Note: the PDK is modified. The flow below ran on ASAP7 with modified .lib files, in which the cells' delays, pin capacitances and power were randomly rescaled. The results are therefore not those of the original ASAP7. The other PDK files (.lef, .gds, wire RC) are unchanged.

===== src/rtl/keccak_padder.sv =====
// keccak_padder: packs a 32-bit message word stream into RATE-bit blocks,
// applies Keccak multi-rate padding (PAD_BYTE ... 0x80) to the final block and
// offers each completed block downstream over an out_ready/f_ack handshake.
// One message is processed per reset.
module keccak_padder #(
    parameter int         RATE     = 1088,
    parameter logic [7:0] PAD_BYTE = 8'h01
) (
    input  logic            clk,
    input  logic            reset,
    input  logic [31:0]     in,
    input  logic [1:0]      byte_num,
    input  logic            is_last,
    input  logic            in_valid,
    output logic            buffer_full,
    output logic [RATE-1:0] out,
    output logic            out_ready,
    input  logic            f_ack
);

    localparam int         WORDS    = RATE / 32;
    localparam logic [5:0] FULL_CNT = 6'(WORDS);
    localparam logic [5:0] LAST_IDX = 6'(WORDS - 1);

    localparam logic [1:0] ST_FILL = 2'd0;
    localparam logic [1:0] ST_PAD  = 2'd1;
    localparam logic [1:0] ST_DONE = 2'd2;

    // Build the final message word: keep nbytes leading bytes, place PAD_BYTE
    // right after them, zero the rest; the block's closing 0x80 is merged in
    // when the word is also the last word of the block.
    function automatic logic [31:0] pad_word(
        input logic [31:0] data,
        input logic [1:0]  nbytes,
        input logic        at_end
    );
        logic [31:0] w;
        case (nbytes)
            2'd0:    w = {PAD_BYTE, 24'h00_0000};
            2'd1:    w = {data[31:24], PAD_BYTE, 16'h0000};
            2'd2:    w = {data[31:16], PAD_BYTE, 8'h00};
            2'd3:    w = {data[31:8], PAD_BYTE};
            default: w = 32'h0000_0000;
        endcase
        if (at_end) begin
            w[7:0] = w[7:0] | 8'h80;
        end else begin
            w[7:0] = w[7:0];
        end
        return w;
    endfunction

    logic [1:0]      state_q, state_d;
    logic [5:0]      cnt_q, cnt_d;
    logic [RATE-1:0] out_q, out_d;
    logic            out_ready_q, out_ready_d;
    logic            buffer_full_q, buffer_full_d;
    logic            accept_s;
    logic            handoff_s;
    logic            at_end_s;

    // Next-state logic: word acceptance, padding generation and block handoff.
    always_comb begin
        state_d   = state_q;
        cnt_d     = cnt_q;
        out_d     = out_q;
        accept_s  = in_valid & ~buffer_full_q;
        handoff_s = out_ready_q & f_ack;
        at_end_s  = (cnt_q == LAST_IDX);

        if (handoff_s) begin
            // Block consumed: register content is kept, only the count restarts.
            cnt_d = 6'd0;
        end else begin
            case (state_q)
                ST_FILL: begin
                    if (accept_s) begin
                        cnt_d = cnt_q + 6'd1;
                        if (is_last) begin
                            out_d   = {out_q[RATE-33:0], pad_word(in, byte_num, at_end_s)};
                            state_d = at_end_s ? ST_DONE : ST_PAD;
                        end else begin
                            out_d   = {out_q[RATE-33:0], in};
                            state_d = ST_FILL;
                        end
                    end else begin
                        cnt_d = cnt_q;
                    end
                end
                ST_PAD: begin
                    // Zero fill; the block's final word carries the closing 0x80.
                    out_d   = {out_q[RATE-33:0], (at_end_s ? 32'h0000_0080 : 32'h0000_0000)};
                    cnt_d   = cnt_q + 6'd1;
                    state_d = at_end_s ? ST_DONE : ST_PAD;
                end
                ST_DONE: begin
                    state_d = ST_DONE;
                end
                default: begin
                    state_d = ST_FILL;
                end
            endcase
        end

        out_ready_d   = (cnt_d == FULL_CNT);
        buffer_full_d = out_ready_d | (state_d != ST_FILL);
    end

    // State and output registers with synchronous active-high reset.
    always_ff @(posedge clk) begin
        if (reset) begin
            state_q       <= ST_FILL;
            cnt_q         <= 6'd0;
            out_q         <= '0;
            out_ready_q   <= 1'b0;
            buffer_full_q <= 1'b0;
        end else begin
            state_q       <= state_d;
            cnt_q         <= cnt_d;
            out_q         <= out_d;
            out_ready_q   <= out_ready_d;
            buffer_full_q <= buffer_full_d;
        end
    end

    assign out         = out_q;
    assign out_ready   = out_ready_q;
    assign buffer_full = buffer_full_q;

endmodule

===== config.mk =====
export PLATFORM = asap7
export DESIGN_NAME = keccak_padder
export DESIGN_NICKNAME = d
export VERILOG_FILES = /design/src/rtl/keccak_padder.sv
export SDC_FILE = /design/constraint.sdc
export NUM_CORES = 2
export LEC_CHECK = 0
export BUFFER_PORTS_ARGS = -buffer_cell BUFx2_ASAP7_75t_R
export CAP_MARGIN = 15
export CORE_ASPECT_RATIO = 0.7
export CORE_MARGIN = 0.75
export CORE_UTILIZATION = 45
export CORNER = TC
export DETAILED_ROUTE_END_ITERATION = 8
export PLACE_DENSITY = 0.7
export SLEW_MARGIN = 10
export SYNTH_ARGS = -nofsm -noshare
export SYNTH_HDL_FRONTEND = slang
export SYNTH_SLANG_ARGS = --single-unit
export TC_NLDM_LIB_FILES = /design/modified/asap7sc7p5t_AO_RVT_TT_nldm_211120.lib /design/modified/asap7sc7p5t_INVBUF_RVT_TT_nldm_220122.lib /design/modified/asap7sc7p5t_OA_RVT_TT_nldm_211120.lib /design/modified/asap7sc7p5t_SIMPLE_RVT_TT_nldm_211120.lib /design/modified/asap7sc7p5t_SEQ_RVT_TT_nldm_220123.lib

===== constraint.sdc =====
# times in ps, capacitances in fF
create_clock -name clk -period 240 [get_ports clk]
set_input_delay 12 -clock clk [delete_from_list [all_inputs] [get_ports clk]]
set_output_delay 12 -clock clk [all_outputs]
set_load 1 [all_outputs]

===== asap7_excerpts/config.mk =====
# From asap7/config.mk (excerpt)
# A value set with ?= is a default, which the design's own settings replace.
export DONT_USE_CELLS          = *x1p*_ASAP7* *xp*_ASAP7*
export DONT_USE_CELLS          += SDF* ICG*
export MIN_ROUTING_LAYER       ?= M2
export MIN_CLK_ROUTING_LAYER   ?= M4
export MAX_ROUTING_LAYER       ?= M7

===== asap7_excerpts/tech.lef =====
# From asap7/lef/asap7_tech_1x_201209.lef (excerpt)
LAYER M1
  TYPE ROUTING ;
  DIRECTION VERTICAL ;
  PITCH 0.036 ;
  WIDTH 0.018 ;
END M1
LAYER M2
  TYPE ROUTING ;
  DIRECTION HORIZONTAL ;
  WIDTH 0.018 ;
  PITCH 0.045 0.036 ;
END M2
LAYER M3
  TYPE ROUTING ;
  DIRECTION VERTICAL ;
  PITCH 0.036 ;
  WIDTH 0.018 ;
END M3
LAYER M4
  TYPE ROUTING ;
  DIRECTION HORIZONTAL ;
  PITCH 0.048 ;
  WIDTH 0.024 ;
END M4
LAYER M5
  TYPE ROUTING ;
  DIRECTION VERTICAL ;
  PITCH 0.048 ;
  WIDTH 0.024 ;
END M5
LAYER M6
  TYPE ROUTING ;
  DIRECTION HORIZONTAL ;
  PITCH 0.064 ;
  WIDTH 0.032 ;
END M6
LAYER M7
  TYPE ROUTING ;
  DIRECTION VERTICAL ;
  PITCH 0.064 ;
  WIDTH 0.032 ;
  TYPE ROUTING ;
  DIRECTION VERTICAL ;
END M7
# From asap7/lef/asap7sc7p5t_28_R_1x_220121a.lef (excerpt)
SITE asap7sc7p5t
  CLASS CORE ;
  SIZE 0.054 BY 0.270 ;
END asap7sc7p5t

===== asap7_excerpts/setRC.tcl =====
# From asap7/setRC.tcl (excerpt)
# kohm/um and fF/um, for estimates until the routed wires are extracted.
set_layer_rc -layer M2 -resistance 4.62311E-02 -capacitance 1.84542E-01
set_layer_rc -layer M3 -resistance 3.63251E-02 -capacitance 1.53955E-01
set_layer_rc -layer M4 -resistance 2.03083E-02 -capacitance 1.89434E-01
set_layer_rc -layer M5 -resistance 1.93005E-02 -capacitance 1.71593E-01
set_layer_rc -layer M6 -resistance 1.18619E-02 -capacitance 1.76146E-01
set_layer_rc -layer M7 -resistance 1.25311E-02 -capacitance 1.47030E-01
set_wire_rc -signal -resistance 3.23151E-02 -capacitance 1.73323E-01
set_wire_rc -clock -resistance 5.13971E-02 -capacitance 1.44549E-01

===== asap7_excerpts/modified/cells.lib =====
/* modified .lib: these are not the original PDK's values */
/* Excerpt of the modified library that the flow read. It holds, for a selection of cell families,
   the type with the most instances after synthesis. Some cells of the worst setup path after
   synthesis are included. Some of that path's arcs have their delay table, with only the index
   points near the path's slews and loads. Where several tables fit an arc's edges, the slowest sets
   its delay; tables that set no delay on this path are left out. The other tables are samples, cut
   to their first index points. All files have the units and conditions of the first. Other cells,
   attributes and tables are omitted. */
/* /design/modified/asap7sc7p5t_AO_RVT_TT_nldm_211120.lib (modified) */
library (asap7sc7p5t_AO_RVT_TT_nldm_211120) {
  delay_model : table_lookup;
  capacitive_load_unit (1,ff);
  leakage_power_unit : "1pW";
  time_unit : "1ps";
  voltage_unit : "1V";
  nom_voltage : 0.7;
  lu_table_template (delay_template_7x7_x1) {
    variable_1 : input_net_transition;
    variable_2 : total_output_net_capacitance;
  }
  cell (AO22x1_ASAP7_75t_R) {
    area : 0.13122;
    leakage_power () {
      value : 85.5465;
    }
    pin (Y) {
      direction : output;
      function : "(A1 * A2) + (B1 * B2)";
    }
    pin (A1) {
      direction : input;
      capacitance : 0.399416;
      rise_capacitance : 0.399416;
      fall_capacitance : 0.398828;
    }
    pin (A2) {
      direction : input;
      capacitance : 0.437176;
      rise_capacitance : 0.432557;
      fall_capacitance : 0.437176;
    }
    pin (B1) {
      direction : input;
      capacitance : 0.424717;
      rise_capacitance : 0.424717;
      fall_capacitance : 0.419;
    }
    pin (B2) {
      direction : input;
      capacitance : 0.453083;
      rise_capacitance : 0.453083;
      fall_capacitance : 0.452866;
    }
  }
  cell (AOI221x1_ASAP7_75t_R) {
    area : 0.20412;
    pin (Y) {
      direction : output;
      function : "(!A1 * !B1 * !C) + (!A1 * !B2 * !C) + (!A2 * !B1 * !C) + (!A2 * !B2 * !C)";
      timing () {
        related_pin : "C";
        timing_sense : negative_unate;
        timing_type : combinational;
        when : "(A1 * !A2 * B1 * !B2)";
        cell_rise (delay_template_7x7_x1) {
          index_1 ("10, 20");
          index_2 ("0.72, 1.44");
          values ( \
            "10.3961, 13.6167", \
            "12.6524, 15.8286" \
          );
        }
      }
    }
    pin (A1) {
      direction : input;
      capacitance : 0.944036;
      rise_capacitance : 0.92616;
      fall_capacitance : 0.944036;
    }
    pin (A2) {
      direction : input;
      capacitance : 0.893944;
      rise_capacitance : 0.884662;
      fall_capacitance : 0.893944;
    }
    pin (B1) {
      direction : input;
      capacitance : 0.943697;
      rise_capacitance : 0.930384;
      fall_capacitance : 0.943697;
    }
    pin (B2) {
      direction : input;
      capacitance : 0.899982;
      rise_capacitance : 0.893343;
      fall_capacitance : 0.899982;
    }
    pin (C) {
      direction : input;
      capacitance : 0.930102;
      rise_capacitance : 0.930102;
      fall_capacitance : 0.929314;
    }
  }
}
/* /design/modified/asap7sc7p5t_INVBUF_RVT_TT_nldm_220122.lib (modified) */
library (asap7sc7p5t_INVBUF_RVT_TT_nldm_211120) {
  lu_table_template (delay_template_7x7_x1) {
    variable_1 : input_net_transition;
    variable_2 : total_output_net_capacitance;
  }
  cell (BUFx2_ASAP7_75t_R) {
    area : 0.0729;
    leakage_power () {
      value : 113.234;
    }
    pin (Y) {
      direction : output;
      function : "A";
    }
    pin (A) {
      direction : input;
      capacitance : 0.65182;
      rise_capacitance : 0.65182;
      fall_capacitance : 0.651761;
    }
  }
  cell (BUFx3_ASAP7_75t_R) {
    area : 0.08748;
    pin (Y) {
      direction : output;
      function : "A";
      timing () {
        related_pin : "A";
        timing_sense : positive_unate;
        timing_type : combinational;
        cell_rise (delay_template_7x7_x1) {
          index_1 ("5, 10, 20, 40, 80");
          index_2 ("2.88, 5.76, 11.52");
          values ( \
            "14.1944, 17.5714, 23.8722", \
            "15.6025, 18.9774, 25.2853", \
            "18.2165, 21.5688, 27.809", \
            "22.4552, 25.8636, 32.1824", \
            "28.2065, 31.6465, 37.9702" \
          );
        }
      }
    }
    pin (A) {
      direction : input;
      capacitance : 0.7681;
      rise_capacitance : 0.7681;
      fall_capacitance : 0.768071;
    }
  }
  cell (INVx1_ASAP7_75t_R) {
    area : 0.04374;
    leakage_power () {
      value : 47.0661;
    }
    pin (Y) {
      direction : output;
      function : "!A";
    }
    pin (A) {
      direction : input;
      capacitance : 0.799707;
      rise_capacitance : 0.799707;
      fall_capacitance : 0.799345;
    }
  }
  cell (INVx2_ASAP7_75t_R) {
    area : 0.05832;
    pin (Y) {
      direction : output;
      function : "!A";
      timing () {
        related_pin : "A";
        timing_sense : negative_unate;
        timing_type : combinational;
        cell_fall (delay_template_7x7_x1) {
          index_1 ("20, 40, 80");
          index_2 ("1.44, 2.88, 5.76");
          values ( \
            "8.53963, 11.5499, 16.115", \
            "11.2138, 15.3745, 21.566", \
            "14.6311, 20.3864, 29.05" \
          );
        }
      }
    }
    pin (A) {
      direction : input;
      capacitance : 1.53872;
      rise_capacitance : 1.53872;
      fall_capacitance : 1.53718;
    }
  }
}
/* /design/modified/asap7sc7p5t_OA_RVT_TT_nldm_211120.lib (modified) */
library (asap7sc7p5t_OA_RVT_TT_nldm_211120) {
  lu_table_template (delay_template_7x7_x1) {
    variable_1 : input_net_transition;
    variable_2 : total_output_net_capacitance;
  }
  power_lut_template (power_template_7x7_x1) {
    variable_1 : input_transition_time;
    variable_2 : total_output_net_capacitance;
  }
  cell (OA211x2_ASAP7_75t_R) {
    area : 0.11664;
    leakage_power () {
      value : 118.834;
    }
    pin (Y) {
      direction : output;
      function : "(A1 * B * C) + (A2 * B * C)";
      timing () {
        related_pin : "A2";
        timing_sense : positive_unate;
        timing_type : combinational;
        cell_rise (delay_template_7x7_x1) {
          index_1 ("10, 20, 40");
          index_2 ("1.44, 2.88, 5.76");
          values ( \
            "23.7104, 27.3516, 33.4213", \
            "26.3917, 30.0604, 36.1236", \
            "31.3352, 34.9547, 41.0331" \
          );
        }
      }
      internal_power () {
        related_pin : "C";
        when : "(!A1 * A2 * B)";
        rise_power (power_template_7x7_x1) {
          index_1 ("5, 10");
          index_2 ("1.44, 2.88");
          values ( \
            "0.167855, 0.173368", \
            "0.166097, 0.171735" \
          );
        }
      }
    }
    pin (A1) {
      direction : input;
      capacitance : 0.53202;
      rise_capacitance : 0.526604;
      fall_capacitance : 0.53202;
    }
    pin (A2) {
      direction : input;
      capacitance : 0.56343;
      rise_capacitance : 0.56315;
      fall_capacitance : 0.56343;
    }
    pin (B) {
      direction : input;
      capacitance : 0.429255;
      rise_capacitance : 0.429255;
      fall_capacitance : 0.422428;
    }
    pin (C) {
      direction : input;
      capacitance : 0.440855;
      rise_capacitance : 0.440855;
      fall_capacitance : 0.431483;
    }
  }
}
/* /design/modified/asap7sc7p5t_SIMPLE_RVT_TT_nldm_211120.lib (modified) */
library (asap7sc7p5t_SIMPLE_RVT_TT_nldm_211120) {
  lu_table_template (delay_template_7x7_x1) {
    variable_1 : input_net_transition;
    variable_2 : total_output_net_capacitance;
  }
  power_lut_template (power_template_7x7_x1) {
    variable_1 : input_transition_time;
    variable_2 : total_output_net_capacitance;
  }
  cell (AND2x2_ASAP7_75t_R) {
    area : 0.08748;
    leakage_power () {
      value : 215.692;
    }
    pin (Y) {
      direction : output;
      function : "(A * B)";
      timing () {
        related_pin : "A";
        timing_sense : positive_unate;
        timing_type : combinational;
        cell_rise (delay_template_7x7_x1) {
          index_1 ("5, 10, 20");
          index_2 ("1.44, 2.88, 5.76");
          values ( \
            "13.7351, 16.2679, 20.6683", \
            "14.5913, 17.1164, 21.5337", \
            "16.2231, 18.7438, 23.1499" \
          );
        }
      }
    }
    pin (A) {
      direction : input;
      capacitance : 0.594491;
      rise_capacitance : 0.594491;
      fall_capacitance : 0.578227;
    }
    pin (B) {
      direction : input;
      capacitance : 0.647376;
      rise_capacitance : 0.647011;
      fall_capacitance : 0.647376;
    }
  }
  cell (NAND2x1_ASAP7_75t_R) {
    area : 0.08748;
    leakage_power () {
      value : 87.5861;
    }
    pin (Y) {
      direction : output;
      function : "(!A) + (!B)";
      timing () {
        related_pin : "A";
        timing_sense : negative_unate;
        timing_type : combinational;
        cell_rise (delay_template_7x7_x1) {
          index_1 ("5, 10, 20");
          index_2 ("0.72, 1.44, 2.88");
          values ( \
            "6.01872, 7.73795, 11.0912", \
            "7.01365, 8.78932, 12.1314", \
            "9.13541, 10.8776, 14.2611" \
          );
        }
      }
      internal_power () {
        related_pin : "B";
        rise_power (power_template_7x7_x1) {
          index_1 ("5, 10");
          index_2 ("0.72, 1.44, 2.88");
          values ( \
            "0.155116, 0.161286, 0.166284", \
            "0.149014, 0.153848, 0.15944" \
          );
        }
      }
    }
    pin (A) {
      direction : input;
      capacitance : 1.19812;
      rise_capacitance : 1.19812;
      fall_capacitance : 1.1543;
    }
    pin (B) {
      direction : input;
      capacitance : 1.1983;
      rise_capacitance : 1.1965;
      fall_capacitance : 1.1983;
    }
  }
  cell (NOR2x1_ASAP7_75t_R) {
    area : 0.08748;
    leakage_power () {
      value : 105.04;
    }
    pin (Y) {
      direction : output;
      function : "(!A * !B)";
      timing () {
        related_pin : "A";
        timing_sense : negative_unate;
        timing_type : combinational;
        cell_rise (delay_template_7x7_x1) {
          index_1 ("5, 10, 20");
          index_2 ("0.72, 1.44");
          values ( \
            "5.50771, 7.17269", \
            "6.40001, 8.07812", \
            "7.81672, 9.68403" \
          );
        }
      }
    }
    pin (A) {
      direction : input;
      capacitance : 1.12152;
      rise_capacitance : 1.07939;
      fall_capacitance : 1.12152;
    }
    pin (B) {
      direction : input;
      capacitance : 1.13924;
      rise_capacitance : 1.13924;
      fall_capacitance : 1.13648;
    }
  }
  cell (OR4x1_ASAP7_75t_R) {
    area : 0.10206;
    leakage_power () {
      value : 70.1733;
    }
    pin (Y) {
      direction : output;
      function : "(A) + (B) + (C) + (D)";
      timing () {
        related_pin : "A";
        timing_sense : positive_unate;
        timing_type : combinational;
        cell_rise (delay_template_7x7_x1) {
          index_1 ("5, 10");
          index_2 ("0.72, 1.44, 2.88");
          values ( \
            "7.693, 9.44045, 12.7596", \
            "8.6591, 10.3983, 13.7205" \
          );
        }
      }
    }
    pin (A) {
      direction : input;
      capacitance : 0.61406;
      rise_capacitance : 0.61406;
      fall_capacitance : 0.610273;
    }
    pin (B) {
      direction : input;
      capacitance : 0.568411;
      rise_capacitance : 0.557306;
      fall_capacitance : 0.568411;
    }
    pin (C) {
      direction : input;
      capacitance : 0.56421;
      rise_capacitance : 0.55314;
      fall_capacitance : 0.56421;
    }
    pin (D) {
      direction : input;
      capacitance : 0.584249;
      rise_capacitance : 0.571436;
      fall_capacitance : 0.584249;
    }
  }
  cell (XNOR2x2_ASAP7_75t_R) {
    area : 0.16038;
    leakage_power () {
      value : 236.537;
    }
    pin (Y) {
      direction : output;
      function : "(A * B) + (!A * !B)";
      timing () {
        related_pin : "A";
        timing_sense : positive_unate;
        timing_type : combinational;
        when : "B";
        cell_rise (delay_template_7x7_x1) {
          index_1 ("5, 10, 20");
          index_2 ("1.44, 2.88, 5.76");
          values ( \
            "20.1097, 23.5035, 29.3317", \
            "21.17, 24.5633, 30.3927", \
            "23.2345, 26.6166, 32.4243" \
          );
        }
      }
    }
    pin (A) {
      direction : input;
      capacitance : 0.933749;
      rise_capacitance : 0.929657;
      fall_capacitance : 0.933749;
    }
    pin (B) {
      direction : input;
      capacitance : 0.902734;
      rise_capacitance : 0.902734;
      fall_capacitance : 0.802339;
    }
  }
}
/* /design/modified/asap7sc7p5t_SEQ_RVT_TT_nldm_220123.lib (modified) */
library (asap7sc7p5t_SEQ_RVT_TT_nldm_220123) {
  lu_table_template (delay_template_7x7) {
    variable_1 : input_net_transition;
    variable_2 : total_output_net_capacitance;
  }
  power_lut_template (passive_power_template_7x1) {
    variable_1 : input_transition_time;
  }
  cell (DFFHQNx1_ASAP7_75t_R) {
    area : 0.2916;
    leakage_power () {
      value : 264.198;
    }
    pin (QN) {
      direction : output;
      function : "IQN";
      timing () {
        related_pin : "CLK";
        timing_sense : non_unate;
        timing_type : rising_edge;
        cell_rise (delay_template_7x7) {
          index_1 ("5, 10, 20");
          index_2 ("2.88, 5.76, 11.52");
          values ( \
            "34.0261, 41.6114, 55.0832", \
            "35.0138, 42.5982, 56.07", \
            "36.8714, 44.4563, 57.928" \
          );
        }
      }
    }
    pin (CLK) {
      direction : input;
      capacitance : 0.469989;
      rise_capacitance : 0.469722;
      fall_capacitance : 0.469989;
      internal_power () {
        when : "(!D * !QN)";
        fall_power (passive_power_template_7x1) {
          index_1 ("5, 10");
          values ( \
            "0.625482, 0.621741" \
          );
        }
      }
    }
    pin (D) {
      direction : input;
      capacitance : 0.553234;
      rise_capacitance : 0.553234;
      fall_capacitance : 0.550149;
    }
    ff (IQN,IQNN) {
      clocked_on : "CLK";
      next_state : "!D";
    }
  }
}

Results with the modified .lib:
==> After elaboration in Yosys (flattened, before gate mapping) <==
Cells that the tools add are included.
{ "classes": {"addsub": 1, "eq_ne": 8, "n_mux": 14, "bitwise_logic": 5, "reduce_logical": 5} }
{ "op_table": {"columns": ["operator", "count"], "rows": [
  ["1088-bit case mux with 2 select lines", 1],
  ["1088-bit 2-to-1 mux", 1],
  ["32-bit case mux with 4 select lines", 1],
  ["32-bit 2-to-1 mux", 1],
  ["8-bit 2-to-1 mux", 2],
  ["6-bit equality test, second input constant", 2],
  ["6-bit 2-to-1 mux", 2],
  ["6-bit case mux with 2 select lines", 1],
  ["2-bit 2-to-1 mux", 4],
  ["6-bit by 1-bit adder with 6-bit output, second input constant", 1],
  ["2-bit equality test, second input constant", 3],
  ["2-bit case mux with 3 select lines", 1],
  ["2-bit by 1-bit equality test with 1-bit output, second input constant", 2],
  ["2-bit zero test", 2],
  ["2-bit nonzero test", 2],
  ["3-bit AND reduction", 1],
  ["1-bit bitwise AND", 2],
  ["2-bit inequality test, second input constant", 1],
  ["1-bit inverter", 2],
  ["1-bit OR", 1]
]} }
{ "totals": {"reg_bits": 1098, "in_bits": 39, "output_inout_bits": 1090, "wordCells": 38} }

==> Depth between registers and ports, before layout <==
{ "logic_depth": {"depth_word": 8, "mapped_depth": 8, "mapped_depth_nobuf": 5} }

==> Worst setup path before layout <==
OpenSTA, ideal clock, no wires.
{ "synth_timing": {"kind": "flip-flop to flip-flop", "start": "register state_q[1]", "end": "register out_q[1000] (netlist: out[1000])", "setup_ps": 10.7, "arrival_time_ps": 185.5, "t_required_ps": 229.3, "slack_ps": 43.9, "path_stages_with_launch": 8, "n_path_buf": 4, "synth_period_minus_slack_ps": 196.1, "path_cell_list": "DFFHQNx1 > INVx2 > AOI221x1 > BUFx3 > BUFx3 > BUFx3 > BUFx2 > OA211x2"} }
{ "synth_between": {"elab_chain_cells": 3, "word_cells_on_any_way": 6, "classes_between": "eq/ne (2); mux (1); reduce/logical (3)"} }
{ "synth_rtl": {"columns": ["item", "line", "source"], "rows": [
  ["from (decl)", "53", "logic [1:0] state_q, state_d;"],
  ["from (signal assigned)", "118", "state_q <= state_d;"],
  ["2-bit by 1-bit equality test with 1-bit output / 2-bit zero test (equally long branches)", "75", "case (state_q)"],
  ["2-bit nonzero test (no source line) / 2-bit inequality test (equally long branches)", null, null],
  ["3-bit AND reduction (no source line)", null, null],
  ["to (signal assigned)", "120", "out_q <= out_d;"],
  ["to (decl)", "55", "logic [RATE-1:0] out_q, out_d;"]
]} }
Parallel ways exist; a longest one is shown, timed or not.
A chain may end at the register's enable or synchronous reset.

==> Final worst setup path <==
{ "layout_timing": {"start": "register out_ready_q (netlist: out_ready)", "end": "register out_q[427] (netlist: out[427])"} }
{ "layout_between": {"elab_chain_cells": 3} }
{ "layout_rtl": {"columns": ["item", "line", "source"], "rows": [
  ["from (decl)", "56", "logic out_ready_q, out_ready_d;"],
  ["from (signal assigned)", "121", "out_ready_q <= out_ready_d;"],
  ["1-bit bitwise AND", "68", "handoff_s = out_ready_q & f_ack;"],
  ["1-bit inverter (no source line)", null, null],
  ["3-bit AND reduction (no source line)", null, null]
]} }
Every way passes these cells.

==> Use of the excerpt's cells after synthesis <==
{ "synth_cells_by_type": {"columns": ["lib_cell", "count", "area_um2"], "rows": [
  ["DFFHQNx1", 1098, 320.177],
  ["INVx1", 1097, 47.983],
  ["OA211x2", 1064, 124.105],
  ["NAND2x1", 1061, 92.816],
  ["BUFx2", 262, 19.100],
  ["BUFx3", 87, 7.611],
  ["AND2x2", 32, 2.799],
  ["AO22x1", 21, 2.756],
  ["OR4x1", 4, 0.408],
  ["XNOR2x2", 2, 0.321],
  ["NOR2x1", 2, 0.175],
  ["INVx2", 2, 0.117],
  ["AOI221x1", 1, 0.204],
  ["types not in the excerpt (18)", 61, 6.707],
  ["total", 4794, 625.278]
]} }

==> Cell delays on the worst setup path before layout <==
OpenSTA, ideal clock, no wires.
{ "synth_launch": {"kind": "flip-flop to flip-flop", "launch_clock_arrival_ps": 0.0} }
{ "synth_path_arcs": {"columns": ["lib_cell", "arc", "edges", "input_slew_ps", "fanout", "load_fF", "cell_delay_ps", "t_out_ps"], "rows": [
  ["DFFHQNx1", "CLK -> QN", "rise -> rise", 0.0, 5, 5.07, 38.8, 38.8],
  ["INVx2", "A -> Y", "rise -> fall", 31.4, 6, 4.63, 17.1, 55.9],
  ["AOI221x1", "C -> Y", "fall -> rise", 19.6, 1, 0.77, 12.8, 68.7],
  ["BUFx3", "A -> Y", "rise -> rise", 17.5, 10, 7.45, 22.8, 91.4],
  ["BUFx3", "A -> Y", "rise -> rise", 20.7, 10, 6.51, 22.5, 114.0],
  ["BUFx3", "A -> Y", "rise -> rise", 18.6, 10, 6.52, 22.0, 136.0],
  ["BUFx2", "A -> Y", "rise -> rise", 18.6, 10, 5.63, 24.7, 160.7],
  ["OA211x2", "A2 -> Y", "rise -> rise", 22.7, 1, 0.55, 24.8, 185.5]
]} }
{ "synth_capture": {"arrival_time_ps": 185.5, "t_required_ps": 229.3, "slack_ps": 43.9} }

Results with the modified .lib:
==> metrics <==
status finished, violations left; failing checks negative setup slack; crit path max fanout 40; dpl cells 5966; top-count cell post-synth DFFHQNx1; Critical Path AT 337 ps; fin crit share 112%; Gate Count Post-Synth 4794; Post-synth top cells 1098 x DFFHQNx1, 1097 x INVx1, 1064 x OA211x2; GRT Util Overall 13.2%; first-pass GRT wire length 24600 um; Max-Cap Viols 0; post-detail-place hpwl around 13000 um; critical-path cell list INVx2, AOI221x1, BUFx10, BUFx10, BUFx12f, OA211x2; CP peak stage delay 39 ps; static leakage 633 nW; relative slew slack 39.8%; share of cells above drive strength 1 between 40 and 50%; TritonRoute pass-1 iters 5; clock tree skew after final layout ~9.8 ps; Root Driver BUFx16f; maximum VDD drop between 9 and 10 mV; wirelength, routed 17500 um; Sw Share a little under a third; Core ar. 1380 um^2; I/O Pins roughly 1100; count of different cell masters after synthesis 31; Worst Setup Slack, final -28.0 ps; Clk pwr share 25.7%; Switch Pwr 4.40 mW; PD cells a little under 20000 nW/um^2; Finished Cell Area 745 um^2; placed cell area 702 um^2; CP delay by family, top buffers and inverters; f_max ~3700 MHz; clk slew on worst S/H paths 19 ps; number of antenna diodes 0; Chip Width 46.1 um; hold_ws 14.5 ps; pin count of the biggest net entering global routing 138; synth top area cells DFFHQNx1 51%, OA211x2 20%, NAND2x1 15%; WL per Instance 2.82 um; PortBufs 1128; clock latency on the worst-skew pair 80 ps; min Tclk post-route 268 ps; CTS sink cnt approximately 1100; number of clock buffers inserted by TritonCTS 47; Remaining DRCs 0; sequential area share after synthesis 51.2%; Most used DFF post-synth DFFHQNx1; Total Power about 14 mW; Area Growth Syn to Fin 19.1%; H-Tree Level Count 2; Comb pwr share 22.4%; crit start category register; GPL Wtd Cong approximately 0.63; die height between 30 and 40 um; FFs w/ async S/R, synth 0%; number of global-route vias before repair 40400; CP Capture Type register; Sum Neg Setup Slack -1856 ps; critical path type reg2reg; Top cell by count, worst path BUFx10; DR vias/cell about 7.5; Starting Density 45.3%; Fin. Hold Viols 0; Synth Register Bits around 1100; Setup-failing EPs final approximately 160; Flop pwr share 52.0%; # rows 115; Slowest-stage cell, CP OA211x2; fillers just under 7000; Buf+Inv Stages, Crit Path 4; CP required ~310 ps; gr ovfl total 0; fin nets 5933; worst slew pin tran ~190 ps; DRT antenna net count 0; Hold Path Class in2reg; TritonCTS clock tree built; Final Instance Count excl. Fillers 6219; top-area cell type share of the netlist area just over 50%; Mapped Nets 4833; Syn. warnings 1; Yosys top cell by area DFFHQNx1; detailed-route via count 46900; syn avg cell area 0.130 um^2; dpl ws 4.57 ps; RSZ-0062 raised after global routing true; CTS Buffer Depth 3; Pint 10.1 mW; Mapped Area 625 um^2; Core Util, Final 53.9%; Die Area between 1500 and 2000 um^2; initial drt markers 1517; max-slew violations 0
## layout make-up
cell class | count | area, um^2 | area share (%)
Clock buffer | 67 | 23.8 | 3.19
Timing Repair Buffer | 1412 | 113 | 15.2
Multi-Input combinational cell | 2236 | 229 | 30.7
Tap cell | 288 | 8.40 | 1.13
Inverter | 1099 | 48.1 | 6.46
Clock inverter | 19 | 2.46 | 0.331
Sequential cell | 1098 | 320 | 43.0
## state kept, by name (all words and copies together) (netlist names)
register     count
buffer_full      1
out_ready        1
state_q          2
cnt_q            6
out           1088
## placed cells by master (no fill, tap or decap), types with 6 or more instances in the layout
cell      netlist  final
INVx3           0      6
BUFx6f          3     57
OA21x2         11     11
DFFHQNx1     1098   1098
INVx2           2      7
AO21x1         11     11
OA211x2      1064   1064
NAND2x1      1061   1060
BUFx16f         0     11
AND3x1         11     11
AND2x2         32     32
BUFx10          0      8
BUFx4f          9     11
BUFx2         262   1273
BUFx12f         0     12
INVx1        1097   1096
BUFx24          0     46
BUFx3          87     55
AO22x1         21     21
## power by group through the flow
stage	Sequential [mW]	Clock, mW	Combinational, mW
after floorplan	7.61	0	2.17
after global placement	7.70	0	3.11
after detailed placement	7.69	0	3.12
after CTS	7.52	3.71	3.18
after global routing	7.53	3.85	3.40
final	7.51	3.71	3.24
## worst paths after layout
path	start	end	slack [ps]	cells after the start
worst min register to register	out[495]	out[527]	46	2
worst max-delay path	out_ready	out[427]	-28	6
worst max register to register	out_ready	out[427]	-28	6
worst min-delay path	f_ack	state_q[0]	14	7
## repair_timing
item,4_1_cts,5_1_grt
pin swaps,5,29
endpoints found under the hold margin,45,0
setup endpoints to repair,8,264
gates cloned,0,11
resized for setup,1,64
hold buffers,144,0
setup buffers,0,12
## worst reg2reg max path, delay by kind of cell, from the launching register on
| kind | cells | stage delay [ps] |
|---|---|---|
| AO/OA/AOI/OAI | 2 | 80 |
| flip-flops | 1 | 32 |
| buffers and inverters | 4 | 147 |
## layer usage
layer,track usage [%],vias up,wire length [um]
M3,26.2,3547,8150
M1,-,17400,-
M4,5.90,997,2430
M2,29.0,24900,5960
M5,3.87,12,1000
M7,0,-,2
M6,0.0537,6,12
## logic make-up after synthesis
group	Yosys count	share of synthesized area, %
xor+xnor	2	0.0513
buf+inv	1460	12.2
simple gates	1118	15.7
compound gates	1116	20.9
flops	1098	51.2
(Power assumes the default switching activity.)
